The PDK used here is IHP SG13G2 with a modified .lib file: the timing, capacitance and power values were changed, while the .lef, .gds and wire RC files are unchanged. All results below are for the modified .lib, and differ from what the original PDK gives.

**src/rtl/cpu_pkg.sv**
```systemverilog
// Shared MIPS CPU definitions: opcode constants, the bubble instruction and the fetch FSM states.
package cpu_pkg;

  localparam logic [5:0] OP_RTYPE = 6'b000000;
  localparam logic [5:0] OP_J     = 6'b000010;
  localparam logic [5:0] OP_BEQ   = 6'b000100;
  localparam logic [5:0] OP_ADDI  = 6'b001000;
  localparam logic [5:0] OP_SLTI  = 6'b001010;
  localparam logic [5:0] OP_ANDI  = 6'b001100;
  localparam logic [5:0] OP_ORI   = 6'b001101;
  localparam logic [5:0] OP_LB    = 6'b100000;
  localparam logic [5:0] OP_LH    = 6'b100001;
  localparam logic [5:0] OP_LW    = 6'b100011;
  localparam logic [5:0] OP_SB    = 6'b101000;
  localparam logic [5:0] OP_SH    = 6'b101001;
  localparam logic [5:0] OP_SW    = 6'b101011;

  // sll $0,$0,0
  localparam logic [31:0] NOP_INSTR = 32'h0000_0000;

  typedef enum logic [1:0] {
    FETCH   = 2'd0,
    HOLD    = 2'd1,
    DISCARD = 2'd2
  } fetch_state_t;

endpackage

```
**src/rtl/instr_fetch_stage_if.sv**
```systemverilog
// Instruction-memory request/ready bus between the fetch stage (master) and memory (slave).
interface instr_fetch_stage_if;
  logic        imem_req;
  logic [31:0] imem_addr;
  logic        imem_ready;
  logic [31:0] imem_rdata;

  modport master (output imem_req, imem_addr, input imem_ready, imem_rdata);
  modport slave  (input imem_req, imem_addr, output imem_ready, imem_rdata);
endinterface

```
**src/rtl/instr_fetch_stage_pc_select.sv**
```systemverilog
// Combinational next-PC selection: sequential PC+4, branch/jump redirect target,
// and the resume address used when a pending redirect completes.
module fetch_pc_select (
  input  logic [31:0] pc,
  input  logic [31:0] if_id_pc4,
  input  logic        branch_taken,
  input  logic [31:0] branch_target,
  input  logic        jump,
  input  logic [25:0] jump_index,
  input  logic [31:0] redirect_pc,
  output logic        redirect,
  output logic [31:0] pc_plus4,
  output logic [31:0] target,
  output logic [31:0] resume_pc
);

  assign redirect = jump | branch_taken;
  assign pc_plus4 = pc + 32'd4;

  // Jump wins over a simultaneous taken branch; targets are forced word-aligned.
  always_comb begin
    if (jump) target = {if_id_pc4[31:28], jump_index, 2'b00};
    else      target = {branch_target[31:2], 2'b00};
  end

  // A redirect arriving while one is pending replaces it.
  assign resume_pc = redirect ? target : redirect_pc;

endmodule

```
**src/rtl/instr_fetch_stage.sv**
```systemverilog
// MIPS IF stage with IF/ID register, decode stall, one-entry hold buffer and stale-fetch discard.
// Optional macro IF_DELAY_SLOT_EN keeps the in-flight fetch after a redirect (branch delay slot).
module instr_fetch_stage #(
  parameter logic [31:0] RESET_PC  = 32'h0000_0000,
  parameter logic [31:0] NOP_INSTR = cpu_pkg::NOP_INSTR
) (
  input  logic                       clk,
  input  logic                       reset,
  input  logic                       stall,
  input  logic                       branch_taken,
  input  logic [31:0]                branch_target,
  input  logic                       jump,
  input  logic [25:0]                jump_index,
  instr_fetch_stage_if.master        imem,
  output logic [31:0]                if_id_instr,
  output logic [31:0]                if_id_pc4,
  output logic                       if_id_valid,
  output logic [5:0]                 opcode
);
  import cpu_pkg::*;

`ifdef IF_DELAY_SLOT_EN
  localparam bit DELAY_SLOT = 1'b1;
`else
  localparam bit DELAY_SLOT = 1'b0;
`endif

  fetch_state_t state, state_d;
  logic [31:0]  pc, pc_d;
  logic [31:0]  instr_d, pc4_d;
  logic         valid_d;
  logic [31:0]  buf_instr, buf_instr_d, buf_pc4, buf_pc4_d;
  logic [31:0]  redirect_pc, redirect_pc_d;
  logic         redirect;
  logic [31:0]  pc_plus4, target, resume_pc;

  fetch_pc_select u_pc_select (
    .pc            (pc),
    .if_id_pc4     (if_id_pc4),
    .branch_taken  (branch_taken),
    .branch_target (branch_target),
    .jump          (jump),
    .jump_index    (jump_index),
    .redirect_pc   (redirect_pc),
    .redirect      (redirect),
    .pc_plus4      (pc_plus4),
    .target        (target),
    .resume_pc     (resume_pc)
  );

  assign imem.imem_addr = pc;
  assign opcode         = if_id_instr[31:26];

  always_comb begin
    state_d       = state;
    pc_d          = pc;
    instr_d       = if_id_instr;
    pc4_d         = if_id_pc4;
    valid_d       = if_id_valid;
    buf_instr_d   = buf_instr;
    buf_pc4_d     = buf_pc4;
    redirect_pc_d = redirect_pc;
    imem.imem_req = 1'b0;

    case (state)
      FETCH: begin
        imem.imem_req = 1'b1;
        if (redirect && !DELAY_SLOT) begin
          instr_d = NOP_INSTR;
          valid_d = 1'b0;
          if (imem.imem_ready) begin
            pc_d = target;
          end else begin
            // pc stays put so the outstanding address remains stable
            redirect_pc_d = target;
            state_d       = DISCARD;
          end
        end else if (imem.imem_ready) begin
          if (stall) begin
            buf_instr_d = imem.imem_rdata;
            buf_pc4_d   = pc_plus4;
            state_d     = HOLD;
          end else begin
            instr_d = imem.imem_rdata;
            pc4_d   = pc_plus4;
            valid_d = 1'b1;
          end
          pc_d = redirect ? target : pc_plus4;
        end else begin
          if (!stall) begin
            instr_d = NOP_INSTR;
            valid_d = 1'b0;
          end
          if (redirect) begin
            redirect_pc_d = target;
            state_d       = DISCARD;
          end
        end
      end

      HOLD: begin
        if (redirect) pc_d = target;
        if (redirect && !DELAY_SLOT) begin
          instr_d = NOP_INSTR;
          valid_d = 1'b0;
          state_d = FETCH;
        end else if (!stall) begin
          instr_d = buf_instr;
          pc4_d   = buf_pc4;
          valid_d = 1'b1;
          state_d = FETCH;
        end
      end

      DISCARD: begin
        imem.imem_req = 1'b1;
        if (redirect) redirect_pc_d = target;
        if (DELAY_SLOT) begin
          // Redirect pending: the slot response is captured like a normal fetch.
          if (imem.imem_ready) begin
            if (stall) begin
              buf_instr_d = imem.imem_rdata;
              buf_pc4_d   = pc_plus4;
              state_d     = HOLD;
            end else begin
              instr_d = imem.imem_rdata;
              pc4_d   = pc_plus4;
              valid_d = 1'b1;
              state_d = FETCH;
            end
            pc_d = resume_pc;
          end else if (!stall) begin
            instr_d = NOP_INSTR;
            valid_d = 1'b0;
          end
        end else begin
          instr_d = NOP_INSTR;
          valid_d = 1'b0;
          if (imem.imem_ready) begin
            pc_d    = resume_pc;
            state_d = FETCH;
          end
        end
      end

      default: state_d = FETCH;
    endcase
  end

  always_ff @(posedge clk) begin
    if (reset) state <= FETCH;
    else       state <= state_d;
  end

  always_ff @(posedge clk) begin
    if (reset) begin
      pc          <= RESET_PC;
      if_id_instr <= NOP_INSTR;
      if_id_pc4   <= '0;
      if_id_valid <= 1'b0;
      buf_instr   <= NOP_INSTR;
      buf_pc4     <= '0;
      redirect_pc <= '0;
    end else begin
      pc          <= pc_d;
      if_id_instr <= instr_d;
      if_id_pc4   <= pc4_d;
      if_id_valid <= valid_d;
      buf_instr   <= buf_instr_d;
      buf_pc4     <= buf_pc4_d;
      redirect_pc <= redirect_pc_d;
    end
  end

endmodule

```
**src/flat_wrapper.sv**
```systemverilog
// flat-port wrapper written by rule: the top's interface ports become plain ports
module instr_fetch_stage_flat import cpu_pkg::*;
#(
  parameter logic [31:0] RESET_PC  = 32'h0000_0000,
  parameter logic [31:0] NOP_INSTR = cpu_pkg::NOP_INSTR
)
  (clk, reset, stall, branch_taken, branch_target, jump, jump_index, if_id_instr, if_id_pc4, if_id_valid, opcode, imem_imem_req, imem_imem_addr, imem_imem_ready, imem_imem_rdata);
  instr_fetch_stage_if imem_i ();
  input  logic clk;
  input  logic reset;
  input  logic stall;
  input  logic branch_taken;
  input  logic [31:0] branch_target;
  input  logic jump;
  input  logic [25:0] jump_index;
  output logic [31:0] if_id_instr;
  output logic [31:0] if_id_pc4;
  output logic if_id_valid;
  output logic [5:0] opcode;
  output wire logic [$bits(imem_i.imem_req)-1:0] imem_imem_req;
  output wire logic [$bits(imem_i.imem_addr)-1:0] imem_imem_addr;
  input wire logic [$bits(imem_i.imem_ready)-1:0] imem_imem_ready;
  input wire logic [$bits(imem_i.imem_rdata)-1:0] imem_imem_rdata;
  assign imem_imem_req = imem_i.imem_req;
  assign imem_imem_addr = imem_i.imem_addr;
  assign imem_i.imem_ready = imem_imem_ready;
  assign imem_i.imem_rdata = imem_imem_rdata;
  instr_fetch_stage #(.RESET_PC(RESET_PC), .NOP_INSTR(NOP_INSTR)) u_core (.clk(clk), .reset(reset), .stall(stall), .branch_taken(branch_taken), .branch_target(branch_target), .jump(jump), .jump_index(jump_index), .imem(imem_i), .if_id_instr(if_id_instr), .if_id_pc4(if_id_pc4), .if_id_valid(if_id_valid), .opcode(opcode));
endmodule
```
**config.mk**
```make
export PLATFORM = ihp-sg13g2
export DESIGN_NAME = instr_fetch_stage_flat
export DESIGN_NICKNAME = d
export VERILOG_FILES = /design/src/rtl/cpu_pkg.sv /design/src/rtl/instr_fetch_stage_if.sv /design/src/rtl/instr_fetch_stage_pc_select.sv /design/src/rtl/instr_fetch_stage.sv /design/src/flat_wrapper.sv
export SDC_FILE = /design/constraint.sdc
export NUM_CORES = 1
export LEC_CHECK = 0
export BUFFER_PORTS_ARGS = -buffer_cell sg13g2_buf_2
export CAP_MARGIN = 20
export CORE_ASPECT_RATIO = 1.1
export CORE_MARGIN = 30
export CORE_UTILIZATION = 45
export CTS_CLUSTER_DIAMETER = 60
export DETAILED_ROUTE_END_ITERATION = 6
export LIB_FILES = /design/modified/sg13g2_stdcell_typ_1p20V_25C.lib
export PLACE_DENSITY_LB_ADDON = 0.3
export SYNTH_ARGS = -nofsm -noshare
export SYNTH_HDL_FRONTEND = slang
export SYNTH_SLANG_ARGS = --single-unit
```
**constraint.sdc**
```tcl
create_clock -name clk -period 2.4 [get_ports clk]
set_input_delay 0.12 -clock clk [delete_from_list [all_inputs] [get_ports clk]]
set_output_delay 0.12 -clock clk [all_outputs]
set_load 0.02 [all_outputs]
```
**ihp-sg13g2_excerpts/config.mk**
```make
# From ihp-sg13g2/config.mk (excerpt)
# The design's config.mk overrides what is set with ?=.
export DONT_USE_CELLS += \
sg13g2_lgcp_1 \
sg13g2_sighold \
sg13g2_slgcp_1 \
sg13g2_dfrbp_2
export CORE_MARGIN ?= 17.5
export PLACE_DENSITY ?= 0.65
export MIN_ROUTING_LAYER    ?= Metal2
export MAX_ROUTING_LAYER    ?= Metal5
```
**ihp-sg13g2_excerpts/tech.lef**
```lef
# From ihp-sg13g2/lef/sg13g2_tech.lef (excerpt)
LAYER Metal2
  TYPE ROUTING ;
  DIRECTION VERTICAL ;
  PITCH 0.48 ;
  WIDTH 0.20 ;
END Metal2
LAYER Metal3
  TYPE ROUTING ;
  DIRECTION HORIZONTAL ;
  PITCH 0.42 ;
  WIDTH 0.20 ;
END Metal3
LAYER Metal4
  TYPE ROUTING ;
  DIRECTION VERTICAL ;
  PITCH 0.48 ;
  WIDTH 0.20 ;
END Metal4
LAYER Metal5
  TYPE ROUTING ;
  DIRECTION HORIZONTAL ;
  PITCH 0.42 ;
  WIDTH 0.20 ;
END Metal5
# From ihp-sg13g2/lef/sg13g2_stdcell.lef (excerpt)
SITE CoreSite
  CLASS CORE ;
  SIZE 0.48 BY 3.78 ;
END CoreSite
```
**ihp-sg13g2_excerpts/setRC.tcl**
```tcl
# From ihp-sg13g2/setRC.tcl (excerpt)
# Resistance in kohm and capacitance in pF, per um of wire. Final timing uses extracted values instead.
set_layer_rc -layer Metal2 -resistance 2.53519E-03 -capacitance 1.69121E-04
set_layer_rc -layer Metal3 -resistance 1.54329E-03 -capacitance 1.82832E-04
set_layer_rc -layer Metal4 -resistance 6.31424E-04 -capacitance 1.66454E-04
set_layer_rc -layer Metal5 -resistance 6.84051E-04 -capacitance 8.57431E-05
set_wire_rc -signal -resistance 2.07259E-03 -capacitance 1.73072E-04
set_wire_rc -clock -resistance 2.48603E-03 -capacitance 1.44812E-04
```
**ihp-sg13g2_excerpts/modified/cells.lib**
```liberty
/* modified .lib: these are not the original PDK's values */
/* An excerpt, not the whole library; the values are the modified ones that the flow read. Cells:
   for some kinds of gate, the type with the most total area after synthesis of the first run. It
   also covers part of the worst setup path after layout of the first run. Delay tables are given
   for some arcs of that path, cut to the rows and columns near its slews and loads. Where several
   tables fit an arc's edges, the slowest sets its delay; tables that set no delay on this path are
   left out. Further tables are examples, with their first few index points only. Everything else is
   left out. */
/* /design/modified/sg13g2_stdcell_typ_1p20V_25C.lib (modified) */
library (sg13g2_stdcell_typ_1p20V_25C) {
  delay_model : table_lookup;
  capacitive_load_unit (1,pf);
  leakage_power_unit : "1pW";
  time_unit : "1ns";
  voltage_unit : "1V";
  input_threshold_pct_fall : 50;
  input_threshold_pct_rise : 50;
  nom_voltage : 1.2;
  output_threshold_pct_fall : 50;
  output_threshold_pct_rise : 50;
  slew_lower_threshold_pct_fall : 20;
  slew_lower_threshold_pct_rise : 20;
  slew_upper_threshold_pct_fall : 80;
  slew_upper_threshold_pct_rise : 80;
  power_lut_template (POWER_7x7ds1) {
    variable_1 : input_transition_time;
    variable_2 : total_output_net_capacitance;
  }
  lu_table_template (TIMING_DELAY_7x7ds1) {
    variable_1 : input_net_transition;
    variable_2 : total_output_net_capacitance;
  }
  power_lut_template (passive_POWER_7x1ds1) {
    variable_1 : input_transition_time;
  }
  cell (sg13g2_a21oi_1) {
    area : 9.072;
    cell_leakage_power : 203.769;
    pin (Y) {
      direction : "output";
      function : "!((A1*A2)+B1)";
      timing () {
        related_pin : "A1";
        timing_sense : negative_unate;
        timing_type : combinational;
        cell_rise (TIMING_DELAY_7x7ds1) {
          index_1 ("0.0186, 0.0966");
          index_2 ("0.001, 0.0234");
          values ( \
            "0.0501939, 0.191212", \
            "0.0777331, 0.225943" \
          );
        }
      }
      internal_power () {
        related_pin : "B1";
        rise_power (POWER_7x7ds1) {
          index_1 ("0.0186, 0.0966, 0.174");
          index_2 ("0.001, 0.0234, 0.039");
          values ( \
            "0.00330717, 0.00396702, 0.00390615", \
            "0.00321951, 0.00360002, 0.00367084", \
            "0.00344661, 0.00348712, 0.00357487" \
          );
        }
      }
    }
    pin (A1) {
      direction : "input";
      capacitance : 0.00421949;
    }
    pin (A2) {
      direction : "input";
      capacitance : 0.00426929;
    }
    pin (B1) {
      direction : "input";
      capacitance : 0.00402961;
    }
  }
  cell (sg13g2_and2_1) {
    area : 9.072;
    cell_leakage_power : 216.048;
    pin (X) {
      direction : "output";
      function : "(A*B)";
      timing () {
        related_pin : "A";
        timing_sense : positive_unate;
        timing_type : combinational;
        cell_rise (TIMING_DELAY_7x7ds1) {
          index_1 ("0.0186, 0.0966");
          index_2 ("0.001, 0.0234");
          values ( \
            "0.0636456, 0.129679", \
            "0.0945477, 0.161515" \
          );
        }
      }
    }
    pin (A) {
      direction : "input";
      capacitance : 0.00353416;
    }
    pin (B) {
      direction : "input";
      capacitance : 0.00352521;
    }
  }
  cell (sg13g2_buf_1) {
    area : 7.2576;
    cell_leakage_power : 222.84;
    pin (X) {
      direction : "output";
      function : "A";
    }
    pin (A) {
      direction : "input";
      capacitance : 0.002535;
    }
  }
  cell (sg13g2_buf_2) {
    area : 9.072;
    pin (X) {
      direction : "output";
      function : "A";
      timing () {
        related_pin : "A";
        timing_sense : positive_unate;
        timing_type : combinational;
        cell_rise (TIMING_DELAY_7x7ds1) {
          index_1 ("0.174, 0.3294, 0.6408");
          index_2 ("0.001, 0.0468");
          values ( \
            "0.0918317, 0.148535", \
            "0.119178, 0.179179", \
            "0.156731, 0.224444" \
          );
        }
      }
    }
    pin (A) {
      direction : "input";
      capacitance : 0.00293357;
    }
  }
  cell (sg13g2_dfrbpq_1) {
    area : 48.9888;
    cell_leakage_power : 1271.18;
    pin (Q) {
      direction : "output";
      function : "IQ";
      timing () {
        related_pin : "CLK";
        timing_sense : non_unate;
        timing_type : rising_edge;
        cell_rise (TIMING_DELAY_7x7ds1) {
          index_1 ("0.0186, 0.0966");
          index_2 ("0.039, 0.0648");
          values ( \
            "0.368172, 0.468071", \
            "0.421356, 0.520758" \
          );
        }
      }
    }
    pin (CLK) {
      direction : "input";
      capacitance : 0.00315744;
      internal_power () {
        rise_power (passive_POWER_7x1ds1) {
          index_1 ("0.0186, 0.0966");
          values ( \
            "0.019111, 0.0184427" \
          );
        }
      }
    }
    pin (D) {
      direction : "input";
      capacitance : 0.00161837;
    }
    pin (RESET_B) {
      direction : "input";
      capacitance : 0.00579879;
    }
    ff (IQ,IQN) {
      clear : "RESET_B'";
      clocked_on : "CLK";
      next_state : "D";
    }
  }
  cell (sg13g2_inv_1) {
    area : 5.4432;
    cell_leakage_power : 122.226;
    pin (Y) {
      direction : "output";
      function : "!(A)";
      timing () {
        related_pin : "A";
        timing_sense : negative_unate;
        timing_type : combinational;
        cell_rise (TIMING_DELAY_7x7ds1) {
          index_1 ("0.0186, 0.0966");
          index_2 ("0.001, 0.0234, 0.039");
          values ( \
            "0.0222099, 0.0916887, 0.138388", \
            "0.0430201, 0.137569, 0.186129" \
          );
        }
      }
    }
    pin (A) {
      direction : "input";
      capacitance : 0.00295347;
    }
  }
  cell (sg13g2_mux2_1) {
    area : 18.144;
    cell_leakage_power : 364.582;
    pin (X) {
      direction : "output";
      function : "(!S*A0)+(S*A1)";
      timing () {
        related_pin : "A0";
        timing_sense : positive_unate;
        timing_type : combinational;
        cell_rise (TIMING_DELAY_7x7ds1) {
          index_1 ("0.0186, 0.0966");
          index_2 ("0.001, 0.0234");
          values ( \
            "0.0645429, 0.122237", \
            "0.0935559, 0.151521" \
          );
        }
      }
    }
    pin (A0) {
      direction : "input";
      capacitance : 0.00291958;
    }
    pin (A1) {
      direction : "input";
      capacitance : 0.00302884;
    }
    pin (S) {
      direction : "input";
      capacitance : 0.00530283;
    }
  }
  cell (sg13g2_nand2_1) {
    area : 7.2576;
    cell_leakage_power : 210.426;
    pin (Y) {
      direction : "output";
      function : "!(A*B)";
    }
    pin (A) {
      direction : "input";
      capacitance : 0.00294365;
    }
    pin (B) {
      direction : "input";
      capacitance : 0.00303768;
    }
  }
  cell (sg13g2_nand4_1) {
    area : 10.8864;
    pin (Y) {
      direction : "output";
      function : "!(A*B*C*D)";
      timing () {
        related_pin : "A";
        timing_sense : negative_unate;
        timing_type : combinational;
        cell_fall (TIMING_DELAY_7x7ds1) {
          index_1 ("0.0186, 0.0966, 0.174, 0.3294");
          index_2 ("0.001, 0.0234");
          values ( \
            "0.0639993, 0.264555", \
            "0.0932779, 0.301841", \
            "0.113907, 0.339074", \
            "0.143433, 0.406363" \
          );
        }
      }
    }
    pin (A) {
      direction : "input";
      capacitance : 0.00292845;
    }
    pin (B) {
      direction : "input";
      capacitance : 0.00307055;
    }
    pin (C) {
      direction : "input";
      capacitance : 0.00308965;
    }
    pin (D) {
      direction : "input";
      capacitance : 0.00305933;
    }
  }
  cell (sg13g2_nor2_1) {
    area : 7.2576;
    cell_leakage_power : 131.019;
    pin (Y) {
      direction : "output";
      function : "!(A+B)";
    }
    pin (A) {
      direction : "input";
      capacitance : 0.00386166;
    }
    pin (B) {
      direction : "input";
      capacitance : 0.00370721;
    }
  }
  cell (sg13g2_nor4_2) {
    area : 21.7728;
    pin (Y) {
      direction : "output";
      function : "!(A+B+C+D)";
      timing () {
        related_pin : "D";
        timing_sense : negative_unate;
        timing_type : combinational;
        cell_rise (TIMING_DELAY_7x7ds1) {
          index_1 ("0.174, 0.3294");
          index_2 ("0.001, 0.0468");
          values ( \
            "0.128424, 0.483188", \
            "0.159173, 0.55398" \
          );
        }
      }
    }
    pin (A) {
      direction : "input";
      capacitance : 0.00731378;
    }
    pin (B) {
      direction : "input";
      capacitance : 0.00726079;
    }
    pin (C) {
      direction : "input";
      capacitance : 0.00720352;
    }
    pin (D) {
      direction : "input";
      capacitance : 0.00702814;
    }
  }
  cell (sg13g2_o21ai_1) {
    area : 9.072;
    cell_leakage_power : 307.735;
    pin (Y) {
      direction : "output";
      function : "!((A1+A2)*B1)";
      timing () {
        related_pin : "A1";
        timing_sense : negative_unate;
        timing_type : combinational;
        cell_rise (TIMING_DELAY_7x7ds1) {
          index_1 ("0.0186, 0.0966, 0.174, 0.3294");
          index_2 ("0.001, 0.0234");
          values ( \
            "0.0909044, 0.304133", \
            "0.129674, 0.348204", \
            "0.154882, 0.38592", \
            "0.190645, 0.454949" \
          );
        }
      }
      internal_power () {
        related_pin : "B1";
        rise_power (POWER_7x7ds1) {
          index_1 ("0.0186, 0.0966");
          index_2 ("0.001, 0.0234");
          values ( \
            "0.00188149, 0.00245205", \
            "0.0017111, 0.00218983" \
          );
        }
      }
    }
    pin (A1) {
      direction : "input";
      capacitance : 0.00461902;
    }
    pin (A2) {
      direction : "input";
      capacitance : 0.00457662;
    }
    pin (B1) {
      direction : "input";
      capacitance : 0.00439719;
    }
  }
  cell (sg13g2_or2_1) {
    area : 9.072;
    cell_leakage_power : 194.173;
    pin (X) {
      direction : "output";
      function : "(A+B)";
      timing () {
        related_pin : "A";
        timing_sense : positive_unate;
        timing_type : combinational;
        cell_rise (TIMING_DELAY_7x7ds1) {
          index_1 ("0.0186, 0.0966, 0.174");
          index_2 ("0.001, 0.0234, 0.039");
          values ( \
            "0.0721494, 0.156596, 0.212191", \
            "0.119719, 0.204836, 0.260498", \
            "0.150396, 0.236626, 0.292236" \
          );
        }
      }
    }
    pin (A) {
      direction : "input";
      capacitance : 0.00306125;
    }
    pin (B) {
      direction : "input";
      capacitance : 0.00284843;
    }
  }
  cell (sg13g2_tiehi) {
    area : 7.2576;
    cell_leakage_power : 106.261;
    pin (L_HI) {
      direction : "output";
      function : "1";
    }
  }
  cell (sg13g2_xnor2_1) {
    area : 14.5152;
    cell_leakage_power : 492.761;
    pin (Y) {
      direction : "output";
      function : "!(A^B)";
      timing () {
        related_pin : "B";
        timing_sense : positive_unate;
        timing_type : combinational;
        when : "A";
        cell_fall (TIMING_DELAY_7x7ds1) {
          index_1 ("0.0186, 0.0966, 0.174, 0.3294");
          index_2 ("0.001, 0.0234");
          values ( \
            "0.0589907, 0.133816", \
            "0.0852456, 0.162049", \
            "0.102293, 0.180046", \
            "0.126735, 0.206651" \
          );
        }
      }
    }
    pin (A) {
      direction : "input";
      capacitance : 0.00792672;
    }
    pin (B) {
      direction : "input";
      capacitance : 0.00717452;
    }
  }
}
```
(results with the modified .lib)
## Yosys cells after proc, flatten, opt, wreduce, memory -nomap -nowiden

Index checks and enable logic that the tools add are counted.

| operators by class | value |
|---|---|
| equal/unequal tests | 17 |
| muxes and demuxes | 39 |
| reductions and logical operators | 12 |
| add/sub/neg operators | 1 |
| bitwise logic cells | 2 |

Operators by type and width:

| cell | count |
|---|---|
| $mux W32 | 20 |
| $pmux W32 S3 | 2 |
| $pmux W32 S2 | 2 |
| $add A32 B3 Y32 const B | 1 |
| $mux W2 | 7 |
| $ne A2 B2 Y1 const B | 7 |
| $ne A3 B2 Y1 const B | 4 |
| $reduce_and A4 Y1 | 2 |
| $mux W1 | 6 |
| $pmux W2 S3 | 1 |
| $reduce_and A3 Y1 | 2 |
| $reduce_and A6 Y1 | 1 |
| $reduce_and A5 Y1 | 1 |
| $ne A2 B1 Y1 const B | 2 |
| $ne A4 B3 Y1 const B | 1 |
| $reduce_bool A2 Y1 | 2 |
| $ne A3 B3 Y1 const B | 1 |
| $pmux W1 S3 | 1 |
| $reduce_bool A3 Y1 | 1 |
| $eq A2 B1 Y1 const B | 1 |
| $eq A2 B2 Y1 const B | 1 |
| $logic_not A2 Y1 | 1 |
| $reduce_and A2 Y1 | 1 |
| $reduce_or A2 Y1 | 1 |
| 2 further kinds | 2 |

| storage, ports and cells | value |
|---|---|
| logic and storage cells | 79 |
| output and inout bits | 104 |
| flip-flop bits (word level) | 195 |

## Longest topological paths before layout

Gate-level depths: netlist of the first run.

| logic depth | value |
|---|---|
| word-level depth | 5 |
| gate-level depth with buffers | 10 |

## Hierarchy

A second synthesis of the first run with hierarchy kept.

| second synthesis, totals | value |
|---|---|
| cell total of the unflattened synthesis | 1276 |
| area, all modules | 20353.3 sq um |

Modules (own cells, without submodules):

| module | times used | area an instance (sq um) | cells an instance | sequential area each (sq um) |
|---|---|---|---|---|
| instr_fetch_stage | 1 | 18250.4 | 1121 | 9552.8 |
| fetch_pc_select | 1 | 2102.9 | 155 | 0.0 |

## Worst setup path before layout of the first run

No wires, ideal clock.

| path | value |
|---|---|
| path kind | flip-flop to flip-flop |
| from | register u_core.pc[3], in the netlist u_core.imem.imem_addr[3] |
| to | register u_core.pc[23], in the netlist u_core.imem.imem_addr[23] |
| period minus slack after synthesis | 1.772 ns |
| library setup time | 0.197 ns |
| arrival time | 1.575 ns |
| buffers on the path | 2 |
| cell stages (with the launch flop) | 8 |
| data required time | 2.203 ns |
| setup slack | 0.628 ns |
| path through | dfrbpq_1 buf_16 nand4_1 nor4_2 buf_8 nand4_1 xnor2_1 a221oi_1 |

| between the ends | value |
|---|---|
| word-level cells in the longest chain between the ends | 4 |

Ends and longest elaborated chain:

| item | line | source |
|---|---|---|
| from (decl) | instr_fetch_stage.sv:29 | `logic [31:0] pc, pc_d;` |
| from (signal assigned) | instr_fetch_stage.sv:165 | `pc <= pc_d;` |
| $add A32 B3 Y32 | instr_fetch_stage_pc_select.sv:18 | `assign pc_plus4 = pc + 32'd4;` |
| $mux W32 | instr_fetch_stage.sv:78 | `end else if (imem.imem_ready) begin` |
| $mux W32 | instr_fetch_stage.sv:68 | `if (redirect && !DELAY_SLOT) begin` |
| $pmux W32 S3 | instr_fetch_stage.sv:65 | `case (state)` |

No other way between the ends. The select of a mux whose other input is x is not followed.
A chain may end at the register's enable or synchronous reset.

## Worst setup path after layout of the first run

| path | value |
|---|---|
| from | register u_core.pc[10], in the netlist u_core.imem.imem_addr[10] |
| to | register u_core.if_id_pc4[26] |

| between the ends | value |
|---|---|
| word-level cells in the longest chain between the ends | 5 |

Ends and longest elaborated chain:

| item | line | source |
|---|---|---|
| $add A32 B3 Y32 | instr_fetch_stage_pc_select.sv:18 |  |
| $mux W32 | instr_fetch_stage.sv:79 | `if (stall) begin` |
| $mux W32 | instr_fetch_stage.sv:78 |  |
| $mux W32 | instr_fetch_stage.sv:68 |  |
| $pmux W32 S2 | instr_fetch_stage.sv:65 |  |
| to (signal assigned) | instr_fetch_stage.sv:167 | `if_id_pc4 <= pc4_d;` |
| to (decl) | instr_fetch_stage.sv:16 | `output logic [31:0] if_id_pc4,` |

No other way between the ends. The select of a mux whose other input is x is not followed.

## Cells and area after synthesis of the first run, for the excerpt's cell types

Instances and area:

| cell type | count | area (sq um) |
|---|---|---|
| dfrbpq_1 | 195 | 9552.8 |
| o21ai_1 | 198 | 1796.3 |
| a21oi_1 | 136 | 1233.8 |
| nor2_1 | 162 | 1175.7 |
| nand2_1 | 127 | 921.7 |
| buf_1 | 98 | 711.2 |
| inv_1 | 53 | 288.5 |
| mux2_1 | 13 | 235.9 |
| and2_1 | 25 | 226.8 |
| buf_2 | 25 | 226.8 |
| xnor2_1 | 15 | 217.7 |
| nand4_1 | 14 | 152.4 |
| or2_1 | 10 | 90.7 |
| nor4_2 | 3 | 65.3 |
| tiehi | 1 | 7.3 |
| other types (20) | 298 | 3511.9 |
| all cells | 1373 | 20414.8 |

## Cell delays on the worst setup path of the routed design of the first run

Extracted parasitics: loads include the wires, and delays are computed at the effective capacitance, not at the whole load.

| start of the path | value |
|---|---|
| path kind | flip-flop to flip-flop |
| launch clock arrival | 0.2916 ns |

Arc by arc:

| cell type | arc | edge in and out | wire delay to the input (ns) | input transition (ns) | output load (pF) | arc delay (ns) |
|---|---|---|---|---|---|---|
| dfrbpq_1 | CLK -> Q | rise -> rise | 0.0000 | 0.0233 | 0.0427 | 0.3854 |
| nand4_1 | A -> Y | rise -> fall | 0.0004 | 0.2472 | 0.0216 | 0.3511 |
| nor4_2 | D -> Y | fall -> rise | 0.0003 | 0.3252 | 0.0410 | 0.5014 |
| buf_2 | A -> X | rise -> rise | 0.0016 | 0.5111 | 0.0243 | 0.1737 |
| nand4_1 | A -> Y | rise -> fall | 0.0003 | 0.0567 | 0.0084 | 0.1454 |
| xnor2_1 | B -> Y | fall -> fall | 0.0001 | 0.1660 | 0.0218 | 0.1725 |
| o21ai_1 | A1 -> Y | fall -> rise | 0.0002 | 0.1242 | 0.0039 | 0.1679 |

| end of the path | value |
|---|---|
| arrival time | 2.1919 ns |
| data required time | 2.4790 ns |
| setup slack | 0.2870 ns |

(results with the modified .lib)
==> results list, run 1 <==
* Number of distinct library cell variants in the gate-level netlist after synthesis: 35
- Skew-Pair Late Insertion Delay: 300 ps
* Number of max-fanout violations in the final report: 1
- The core region is 45,200 µm².
- The worst register-to-register path begins at u_core.imem.imem_addr[10]$_SDFFE_PP0P_.
- Required arrival time at the worst endpoint: 2480 ps
* Share of synthesized area occupied by flip-flops and latches: 46.8%
- In this run, synthesis produced a sequential element count of 195.
- Post-synthesis average cell area: 14.9 µm²
* Synth warnings: 1
- For this run, design rule violations remaining after detail routing come to 0.
- Pin count of the biggest net entering global routing: 17
* Worst VDD drop: 27,400 µV
- The die covers 74,600 µm².
- Shortest clock period the worst path allows after layout: 2110 ps
- The post-route netlist has 14.3% of its cells at a drive strength greater than 1.
- The count of buffers added on input and output ports is 197.
- Number of antenna violations at the first check in global routing: 0
- Cell leakage power: 2570 nW
* Synth Cell Area: 20,400 µm²
- Across the run, the number of max-cap violations was 0.
* Wire length per cell: 27.8 µm
- The initial utilization of the core area, before any placement, comes to 45.2%.
- IO Pins: 200
- H-tree depth: 5
- CP max-delay cell: sg13g2_nor4_2
* Detailed-router iteration count before antenna repair: 5
- CTS buffer count: 49
- Fin Clk Skew: 5.27 ps
* Cell count after synthesis: 1,373
- Total count of hold-check failures in the final report: 0
* Vias in the first global route: 11,400
* Vias/cell: 5.93
- Global routing used 9.04% of the available tracks.
* CP Cell Sequence: nand4_1 -> nor4_2 -> buf_2 -> nand4_1 -> xnor2_1 -> o21ai_1
- Worst setup EP type: register
- For this run, the leading register cell type out of synthesis is sg13g2_dfrbpq_1.
- The routed design has 51,900 µm of wire.
- Vias after detailed routing: 11,100
- TritonCTS built the clock tree.
- Final net count: 1,965
- At the pin with the least slew margin, the transition time is 511 ps.
* # rows: 59
- Final Slew Violations: 0
- The floorplan step set the die height to 283 µm.
* Antenna diodes: 0
- Overflow left after global routing: 0
- In this run, post-CTS repair resized a total of 0 instances.
- The worst hold path begins at imem_imem_rdata[8].
* Hold WS: 33.0 ps
- Setup violations remaining at the end of the flow were counted as 0.
* Run status: complete, but fails checks
- Crit path kind: reg2reg
- Synthesis-to-layout area growth: 24.7%
* Clock Root Buffer: sg13g2_buf_8
- Worst relative slew slack: 79.6%
- RePlAce Congestion: 0.559
- Derived from the worst setup path, the maximum achievable clock frequency is 473 MHz.
- Setup repair after global routing missed its margin: no
* Crit Path Max Fanout: 7
- Initial DRC count: 688
- CTS saw 195 sinks.
- The HPWL after detailed placement is 42,100 µm.
- Data arrival time of the critical path: 2190 ps
* Worst min-delay path category: in2reg
- Violations in the final reports: max-fanout violations
- Dividing total power by cell area gives a power density of 486 nW/µm².
* Kind of start point of the critical path: register
- The cell that appears most often on the critical path is sg13g2_nand4_1.
- Die span in x: 263 µm
- The longest clock path from root to sink contains 3 buffers.
- For the final routed database, the setup TNS stands at 0 ps.
- After clock tree synthesis, the clock-pin slew on the worst setup and hold paths is 20 ps.
* First-pass GRT wire length: 78,400 µm
- Worst path max stage delay: 500 ps
- Detail Route Antenna Nets: 0
- Share of the clock period used by the worst path after layout: 88.0%
- The critical path starts at u_core.imem.imem_addr[10]$_SDFFE_PP0P_.
- Tapcell count: 0
registers in the layout, summed over array words and instances, names as in the netlist:
signal                 count
u_core.if_id_instr        32
u_core.state               2
u_core.if_id_pc4          32
u_core.imem.imem_addr     32
u_core.buf_pc4            32
u_core.if_id_valid         1
u_core.buf_instr          32
u_core.redirect_pc        32
synthesized netlist by cell type, types with 4 or more instances:
cell | n | area share [%]
sg13g2_a21o_1 | 26 | 1.6
sg13g2_a21oi_1 | 136 | 6.0
sg13g2_a221oi_1 | 64 | 4.6
sg13g2_a22oi_1 | 21 | 1.1
sg13g2_and2_1 | 25 | 1.1
sg13g2_and3_1 | 7 | 0.44
sg13g2_and4_1 | 6 | 0.43
sg13g2_buf_1 | 98 | 3.5
sg13g2_buf_2 | 25 | 1.1
sg13g2_buf_4 | 5 | 0.36
sg13g2_buf_8 | 4 | 0.46
sg13g2_dfrbpq_1 | 195 | 47
sg13g2_inv_1 | 53 | 1.4
sg13g2_mux2_1 | 13 | 1.2
sg13g2_nand2_1 | 127 | 4.5
sg13g2_nand2b_1 | 26 | 1.2
sg13g2_nand3_1 | 29 | 1.3
sg13g2_nand4_1 | 14 | 0.75
sg13g2_nor2_1 | 162 | 5.8
sg13g2_nor2b_1 | 13 | 0.58
sg13g2_nor3_1 | 61 | 2.7
sg13g2_nor4_1 | 15 | 0.80
sg13g2_o21ai_1 | 198 | 8.8
sg13g2_or2_1 | 10 | 0.44
sg13g2_xnor2_1 | 15 | 1.1
sg13g2_xor2_1 | 10 | 0.71
what timing repair did:
item	in CTS	in global routing
setup endpoints to repair	0	0
setup buffers	0	0
hold endpoints to repair	15	0
hold buffers	15	0
final cells by class:
type / count / area (µm²)
clock buffers: 49 / 1500
multi-input cells: 989 / 9360
clock inverters: 3 / 16.3
flip-flops and latches: 195 / 9550
fillers: 2584 / 19700
inverters: 53 / 288
repair buffers: 386 / 3320
tie cells: 195 / 1420
cells by family after synthesis:
logic type      count (synthesis)  synth area share, %
compound gates                445                 22.1
xor+xnor                       25                 1.78
buf+inv                       188                 7.34
flops                         195                 46.8
mux                            13                 1.16
other cells                     1               0.0356
simple gates                  506                 20.8
power by group:
part | total [mW] | internal (mW) | switching (mW)
Clock | 3.43 | 2.32 | 1.11
Sequential | 8.03 | 7.94 | 0.0948
Combinational | 0.911 | 0.345 | 0.565
through the flow:
stage	setup WS (ps)	area [µm²]	power [mW]	instances	utilization [%]
floorplan	628	21800	8.67	1567	-
global placement	433	23700	8.94	1803	52.4
detailed placement	388	23700	8.96	1803	52.4
CTS	370	25500	12.4	1870	56.3
global route	157	25500	12.6	1870	56.3
finish	287	25500	12.4	1870	56.3
cells in the final DEF (no fill, tap or decap), drive strengths merged:
master / count
a21o: 26
o21ai: 198
dfrbpq: 195
nor2b: 13
tiehi: 195
nor3: 61
buf: 420
or3: 1
xor2: 10
nor4: 18
or4: 2
nor2: 165
nand4: 14
nand3: 29
and3: 7
nand3b: 1
inv: 56
nand2b: 26
xnor2: 15
and2: 25
a221oi: 64
or2: 10
mux2: 13
a21oi: 136
a22oi: 21
and4: 6
nand2: 128
dlygate4sd3: 15
metal layers:
metal,vias to the layer above,GRT usage [%],wire length (µm)
Metal1,5751,-,-
Metal2,5045,21.5,25800
Metal3,295,15.1,24300
Metal4,6,0.172,1800
Metal5,-,0,5
critical path, delay by kind of cell (launching register included):
family / cells / cell delay (ps)
AOI/OAI and AO/OA: 1 / 170
buffers and inverters: 1 / 170
DFF: 1 / 390
and+or+nand+nor: 3 / 1000
xor gates and xnor gates: 1 / 170
worst paths after layout:
check	slack (ps)	to	cells after the start
worst max-delay path	290	u_core.if_id_pc4[26]$_SDFFE_PP0P_	6
worst min-delay path	30	u_core.buf_instr[8]$_SDFFE_PP0P_	3
worst max register to register	290	u_core.if_id_pc4[26]$_SDFFE_PP0P_	6
worst min register to register	370	u_core.redirect_pc[0]$_SDFFE_PP0P_	1
No activity file was read; power rests on OpenSTA's default activity.
==> run 2, diff against run 1 <==
- CAP_MARGIN: 20 -> not set
- CORE_UTILIZATION: 45 -> 58
(results with the modified .lib)
==> run 2 against run 1 <==
Net effect: the flow still finishes with violations (max-fanout violations); final cell count fell by 1.0%; clock power barely moved; combinational power fell by 2.2%; design area fell by 1.0%; die area fell by 18%; hold slack got worse by 0.75 ps; flip-flop and latch count did not move; first-iteration DRC count rose by 8.4%; fmax rose by 3.0%; core utilization rose by 17 points; highest routed layer unchanged.
==> results list, run 2 (synthesis results as in run 1) <==
- Quantity of gates resized following cts: 0
- Data arrival time of the critical path: 2140 ps
- IO Pins: 200
- The initialized floorplan defines 51 standard-cell rows.
- In the final timing run, aggregate negative setup slack is 0 ps.
- Path depth of the worst reg2reg path: 6
- For hold timing, the worst endpoint is u_core.buf_instr[18]$_SDFFE_PP0P_.
- The tree is rooted in a sg13g2_buf_8.
* Worst setup EP type: register
- Crit Path Max Fanout: 8
- The die covers 61,300 µm².
- Share of the clock period used by the worst path after layout: 85.5%
* Kind of start point of the critical path: register
* Highest-count cells in the layout ignoring fill and taps: sg13g2_buf_2, sg13g2_o21ai_1, sg13g2_dfrbpq_1, sg13g2_tiehi, sg13g2_nor2_1
* Metal4 track demand over resource: 0.299%
- Share of post-route cells with drive strength above 1: 14.1%
- Hold-fix buffers, CTS: 0
* H-tree depth: 5
- Overall routed net length: 50,200 µm
- The layer flagged by global routing as most heavily used is Metal2.
- Hold WS: 32.3 ps
- Setup repair after global routing left no endpoint under its margin.
- In this run switching power makes up 14.2% of total power.
- Violations in the final reports: max-fanout violations
* Tapcell count: 0
* Worst min-delay path category: in2reg
* Number of buffers added for setup after CTS: 0
- After the first detailed-routing iteration, the DRC count stood at 746.
- The design draws 12.3 mW.
- Count of endpoints failing setup in the final report: 0
- Along the worst hold path, the cell count comes to 3.
- STA puts the critical path data required time at 2490 ps.
- Area inside the core boundary: 34,400 µm²
* Overflow left after global routing: 0
* Sequential cell fraction of total power: 65.1%
- Pin count of the biggest net entering global routing: 17
- Reg-to-Reg Start: u_core.imem.imem_addr[3]$_SDFFE_PP0P_
- The number of max-fanout violations in the final report came to 1.
- Vias in the first global route: 11,200
* Synthesis-to-layout area growth: 23.4%
* Pin slew with the least headroom to its limit: 598 ps
* Detail Route Antenna Nets: 0
- In this run the power density over the cells is 489 nW/µm².
* Net switching power: 1.75 mW
- Slack of the worst reg-to-reg path: 350 ps
* Vias after detailed routing: 11,300
- Wire length per cell: 27.1 µm
- Final non-filler cell area: 25,200 µm²
* RePlAce Congestion: 0.562
- Die span in x: 239 µm
- Number of clock sinks: 195
- First-pass GRT wire length: 76,300 µm
- The HPWL after detailed placement is 40,500 µm.
- Starting density of the core: 59.3%
- Measured on the finished design, the core utilization comes to 73.2%.
- The internal portion of the total power is 10.6 mW.
- Antenna diodes: 0
- Final Slew Violations: 0
* Max-cap violations: 0
* Combinational fraction of design power: 7.2%
- Cell leakage power: 1430 nW
- Clock-pin transition on the worst setup and hold timing paths: 20 ps
- After detailed placement, the total cell area comes to 23,600 µm².
- Top achievable clock speed: 488 MHz
- Crit path kind: reg2reg
* Clock network fraction of design power: 27.7%
- Global routing consumed, on the Metal2 layer, 26.1% of the routing resources.
- Global-route Metal3 utilization: 17.0%
- The first TritonRoute pass finished after 5 iterations.
- Worst relative slew slack: 76.2%
- The die is 257 µm tall.
- Source of the worst hold timing path: imem_imem_rdata[18]
- Fin Clk Skew: 9.54 ps
- Clock tree from TritonCTS: built
- Shortest clock period the worst path allows after layout: 2050 ps
- For this run, design rule violations remaining after detail routing come to 0.
* Number of antenna violations at the first check in global routing: 0
- Run status: complete, but fails checks
- CTS buffer count: 49
* Clock Path Buffers: 3
- Worst reg2reg path endpoint: u_core.imem.imem_addr[21]$_SDFFE_PP0P_
* Total count of hold-check failures in the final report: 0
* Most common library cell in the layout ignoring fill and taps: sg13g2_buf_2
- The final layout contains 1,946 nets.
- Input and output buffers added on the ports amount to 197.
* Skew-Pair Late Insertion Delay: 290 ps
- Using the TritonRoute via totals, the vias-per-cell ratio works out to 6.08.
- Worst VDD drop: 11,800 µV
* Tot GR Track Use: 10.6%
-- run 2: through the flow --
stage | worst slack [ps] | cells
finish | 349 | 1851
global route | 207 | 1851
CTS | 399 | 1848
detailed placement | 410 | 1796
global placement | 479 | 1796
floorplan | 628 | 1567
-- run 2: worst max-delay path by stage --
stage | startpoint | to | slack [ps] | cells after the start
final | u_core.imem.imem_addr[3]$_SDFFE_PP0P_ | u_core.imem.imem_addr[21]$_SDFFE_PP0P_ | 350 | 6
after global routing | u_core.imem.imem_addr[3]$_SDFFE_PP0P_ | u_core.if_id_pc4[21]$_SDFFE_PP0P_ | 210 | 6
after CTS | u_core.imem.imem_addr[10]$_SDFFE_PP0P_ | u_core.imem.imem_addr[31]$_SDFFE_PP0P_ | 400 | 6
after detailed placement | u_core.imem.imem_addr[10]$_SDFFE_PP0P_ | u_core.imem.imem_addr[17]$_SDFFE_PP0P_ | 410 | 5
after global placement | u_core.imem.imem_addr[3]$_SDFFE_PP0P_ | u_core.imem.imem_addr[21]$_SDFFE_PP0P_ | 480 | 6
after floorplan | u_core.imem.imem_addr[3]$_SDFFE_PP0P_ | u_core.imem.imem_addr[23]$_SDFFE_PP0P_ | 630 | 7
-- run 2: power groups by stage --
stage,logic (mW),registers (mW),clock network [mW]
after floorplan,0.572,8.09,0
after global placement,0.849,8.08,0
after detailed placement,0.868,8.08,0
after CTS,0.874,8.03,3.43
after global routing,0.970,8.04,3.57
final,0.891,8.03,3.41
-- run 2: layout make-up --
type | instances | area (µm²)
repair buffers | 367 | 3070
clock inverters | 3 | 16.3
fillers | 1610 | 9220
tie cells | 195 | 1420
clock buffers | 49 | 1500
flip-flops and latches | 195 | 9550
inverters | 53 | 288
multi-input cells | 989 | 9360
-- run 2: routing by layer --
metal   wire length, µm  up-vias
Metal3            22600      463
Metal2            24600     5061
Metal4             2870        7
Metal1                -     5725
Metal5               35        -
-- run 2: critical path, stage by stage (launching register included) --
cell             delay [ps]
sg13g2_dfrbpq_1         370
sg13g2_and4_1           320
sg13g2_nand4_1          300
sg13g2_buf_1            170
sg13g2_nor4_1           290
sg13g2_nor2_1           220
sg13g2_a221oi_1         180
==> run 3, diff against run 2 <==
- ABC_CLOCK_PERIOD_IN_PS: not set -> 2400
- PLACE_DENSITY: not set -> 0.83
- PLACE_DENSITY_LB_ADDON: 0.3 -> not set
(results with the modified .lib)
==> run 3 against run 2 <==
Net effect: the run still ends with max-fanout violations unresolved; power about the same; critical path depth unchanged; die area unchanged; register-to-register slack improved by 40 ps; clock skew decreased by 3.1 ps; sequential share of layout area about the same; global-route usage about the same; worst setup slack improved by 35 ps; flip-flop and latch count unchanged; design area about the same; highest routed layer unchanged.
==> results list, run 3 (synthesis results as in run 1) <==
* Worst path max stage delay: 370 ps
* Endpoint of the worst hold path: u_core.buf_instr[31]$_SDFFE_PP0P_
- The post-route netlist has 13.8% of its cells at a drive strength greater than 1.
- Skew-Pair Late Insertion Delay: 290 ps
- Dividing total power by cell area gives a power density of 489 nW/µm².
- Setup repair after global routing missed its margin: no
- Global-route Metal3 utilization: 17.0%
- Quantity of gates resized following cts: 0
* Cell leakage power: 1400 nW
* Detailed-router iteration count before antenna repair: 4
* Pin count of the biggest net entering global routing: 17
- Standard cell area after detailed placement: 23,700 µm²
* Source of the worst hold timing path: imem_imem_rdata[31]
- Derived from the worst setup path, the maximum achievable clock frequency is 496 MHz.
- Die span in x: 239 µm
- Run status: complete, but fails checks
- Filler cell count: 1,653
- Input and output buffers added on the ports amount to 197.
* H-tree depth: 5
* Path depth of the worst reg2reg path: 6
- Clock tree from TritonCTS: built
- For this run, the post-layout net count is 1,954.
* Vias/cell: 6.03
* Detail Route Antenna Nets: 0
- IO Pins: 200
- The final hold violation count was 0.
- Synthesis-to-layout area growth: 23.5%
- STA puts the critical path data required time at 2480 ps.
- The tree is rooted in a sg13g2_buf_8.
- Global routing used 0.526% of the available Metal4 tracks.
- In the final layout, the multi-input gates occupy 9360 µm².
- Slack of the worst reg-to-reg path: 380 ps
- Highest-count cells in the layout ignoring fill and taps: sg13g2_buf_2, sg13g2_o21ai_1, sg13g2_dfrbpq_1, sg13g2_tiehi, sg13g2_buf_1
- Final non-filler cell area: 25,200 µm²
- The number of antenna diodes in the final layout is 0.
- Chip height: 257 µm
- Share of the clock period used by the worst path after layout: 84.0%
* Clock-pin transition on the worst setup and hold timing paths: 20 ps
* Shortest clock period the worst path allows after layout: 2020 ps
- Worst relative slew slack: 78.6%
- After floorplanning, the core was divided into 51 placement rows.
* Setup_tns: 0 ps
- For this run, global-route usage on Metal2 was measured as 26.1%.
* RePlAce Congestion: 0.559
- Number of max-fanout violations in the final report: 1
* Overall power after layout: 12.3 mW
* Violations in the final reports: max-fanout violations
- VDD sags by at most 11,200 µV.
- Before CTS, the worst setup slack after placement is 438 ps.
- Across the routed clock network, the largest skew measured is 6.46 ps.
- In this run, post-CTS hold repair placed 0 buffers.
- Worst min-delay path category: in2reg
- Kind of start point of the critical path: register
* Seq. cell area: 9550 µm²
- Worst reg2reg path endpoint: u_core.if_id_pc4[31]$_SDFFE_PP0P_
* Area inside the core boundary: 34,400 µm²
- Vias after detailed routing: 11,200
- CTS buffer count: 49
* Reg-to-Reg Start: u_core.imem.imem_addr[10]$_SDFFE_PP0P_
- The critical path goes through nand4_1 -> nor4_2 -> buf_1 -> nand4_1 -> xor2_1 -> o21ai_1.
- Crit Path Max Fanout: 7
- The first global-routing pass estimated 76,000 µm of wire.
* Most common library cell in the layout ignoring fill and taps: sg13g2_buf_2
* Clock Path Buffers: 3
- Max-cap violations: 0
* Pin slew with the least headroom to its limit: 536 ps
- Setup violations remaining at the end of the flow were counted as 0.
- The via count of the first global-routing pass was 11,000.
* CP max-delay cell: sg13g2_dfrbpq_1
- Worst setup EP type: register
- Summed over all layers, the routed wires come to 50,200 µm.
- Tap insertion was completed with 0 tapcells.
- Once the floorplan was initialized, standard cells occupied 59.3% of the core.
- The number of antenna violations at the first check in global routing came to 0.
* Most common cell type on the critical path: sg13g2_nand4_1
* Post-route setup slack: 384 ps
- Across all hold checks on the routed design, the worst slack comes to 28.0 ps.
* Hold depth: 3
* Wire length per cell: 27.0 µm
* Layer with the highest usage: Metal2
- Number of buffers added for setup after CTS: 0
- For this block, the initial DRC count from the detailed router was 698.
* Overflow left after global routing: 0
* Number of clock sinks: 195
- The number of slew-limit violations in the final report is 0.
- For the worst setup path, the data arrival time is 2100 ps.
- Tot GR Track Use: 10.6%
- Once detailed placement completed, the half-perimeter wirelength came to 41,100 µm.
- After detailed routing, the number of remaining DRC violations is 0.
- Crit path kind: reg2reg
- The die covers 61,300 µm².
==> run 3: worst max-delay path: cells and delay by family (launching register included) <==
kind,cells,cell delay (ps)
AO/OA/AOI/OAI,1,180
XOR/XNOR,1,170
buffers and inverters,1,160
flip-flops,1,370
AND/OR/NAND/NOR,3,920
==> run 3: worst max-delay path by stage <==
stage,from,endpoint,slack (ps),cells past startpoint
2_1_floorplan,u_core.imem.imem_addr[3]$_SDFFE_PP0P_,u_core.imem.imem_addr[23]$_SDFFE_PP0P_,630,7
3_3_place_gp,u_core.imem.imem_addr[10]$_SDFFE_PP0P_,u_core.imem.imem_addr[25]$_SDFFE_PP0P_,510,6
3_5_place_dp,u_core.imem.imem_addr[10]$_SDFFE_PP0P_,u_core.imem.imem_addr[25]$_SDFFE_PP0P_,440,6
4_1_cts,u_core.imem.imem_addr[10]$_SDFFE_PP0P_,u_core.if_id_pc4[31]$_SDFFE_PP0P_,430,6
5_1_grt,u_core.imem.imem_addr[10]$_SDFFE_PP0P_,u_core.if_id_pc4[31]$_SDFFE_PP0P_,260,6
6_report,u_core.imem.imem_addr[10]$_SDFFE_PP0P_,u_core.if_id_pc4[31]$_SDFFE_PP0P_,380,6
==> run 3: stage by stage <==
step | std cells | util, %
floorplan | 1567 | -
detailed placement | 1807 | 68.8
global route | 1859 | 73.3
finish | 1859 | 73.3
global placement | 1807 | 68.8
CTS | 1859 | 73.3
==> run 3: power by group <==
group          switching [mW]  internal (mW)
Combinational           0.560          0.329
Clock                    1.09           2.32
Sequential             0.0968           7.94
==> run 3: layer usage <==
metal / routed length, µm / up-vias
Metal5: 23 / -
Metal4: 2970 / 9
Metal3: 22600 / 455
Metal2: 24600 / 5006
Metal1: - / 5738
==> run 3: area by class of cell <==
class,instances,share of cell area [%]
Clock inverter,3,0.0648
Multi-Input combinational cell,989,37.1
Clock buffer,49,5.96
Timing Repair Buffer,375,12.2
Tie cell,195,5.61
Sequential cell,195,37.9
Inverter,53,1.14
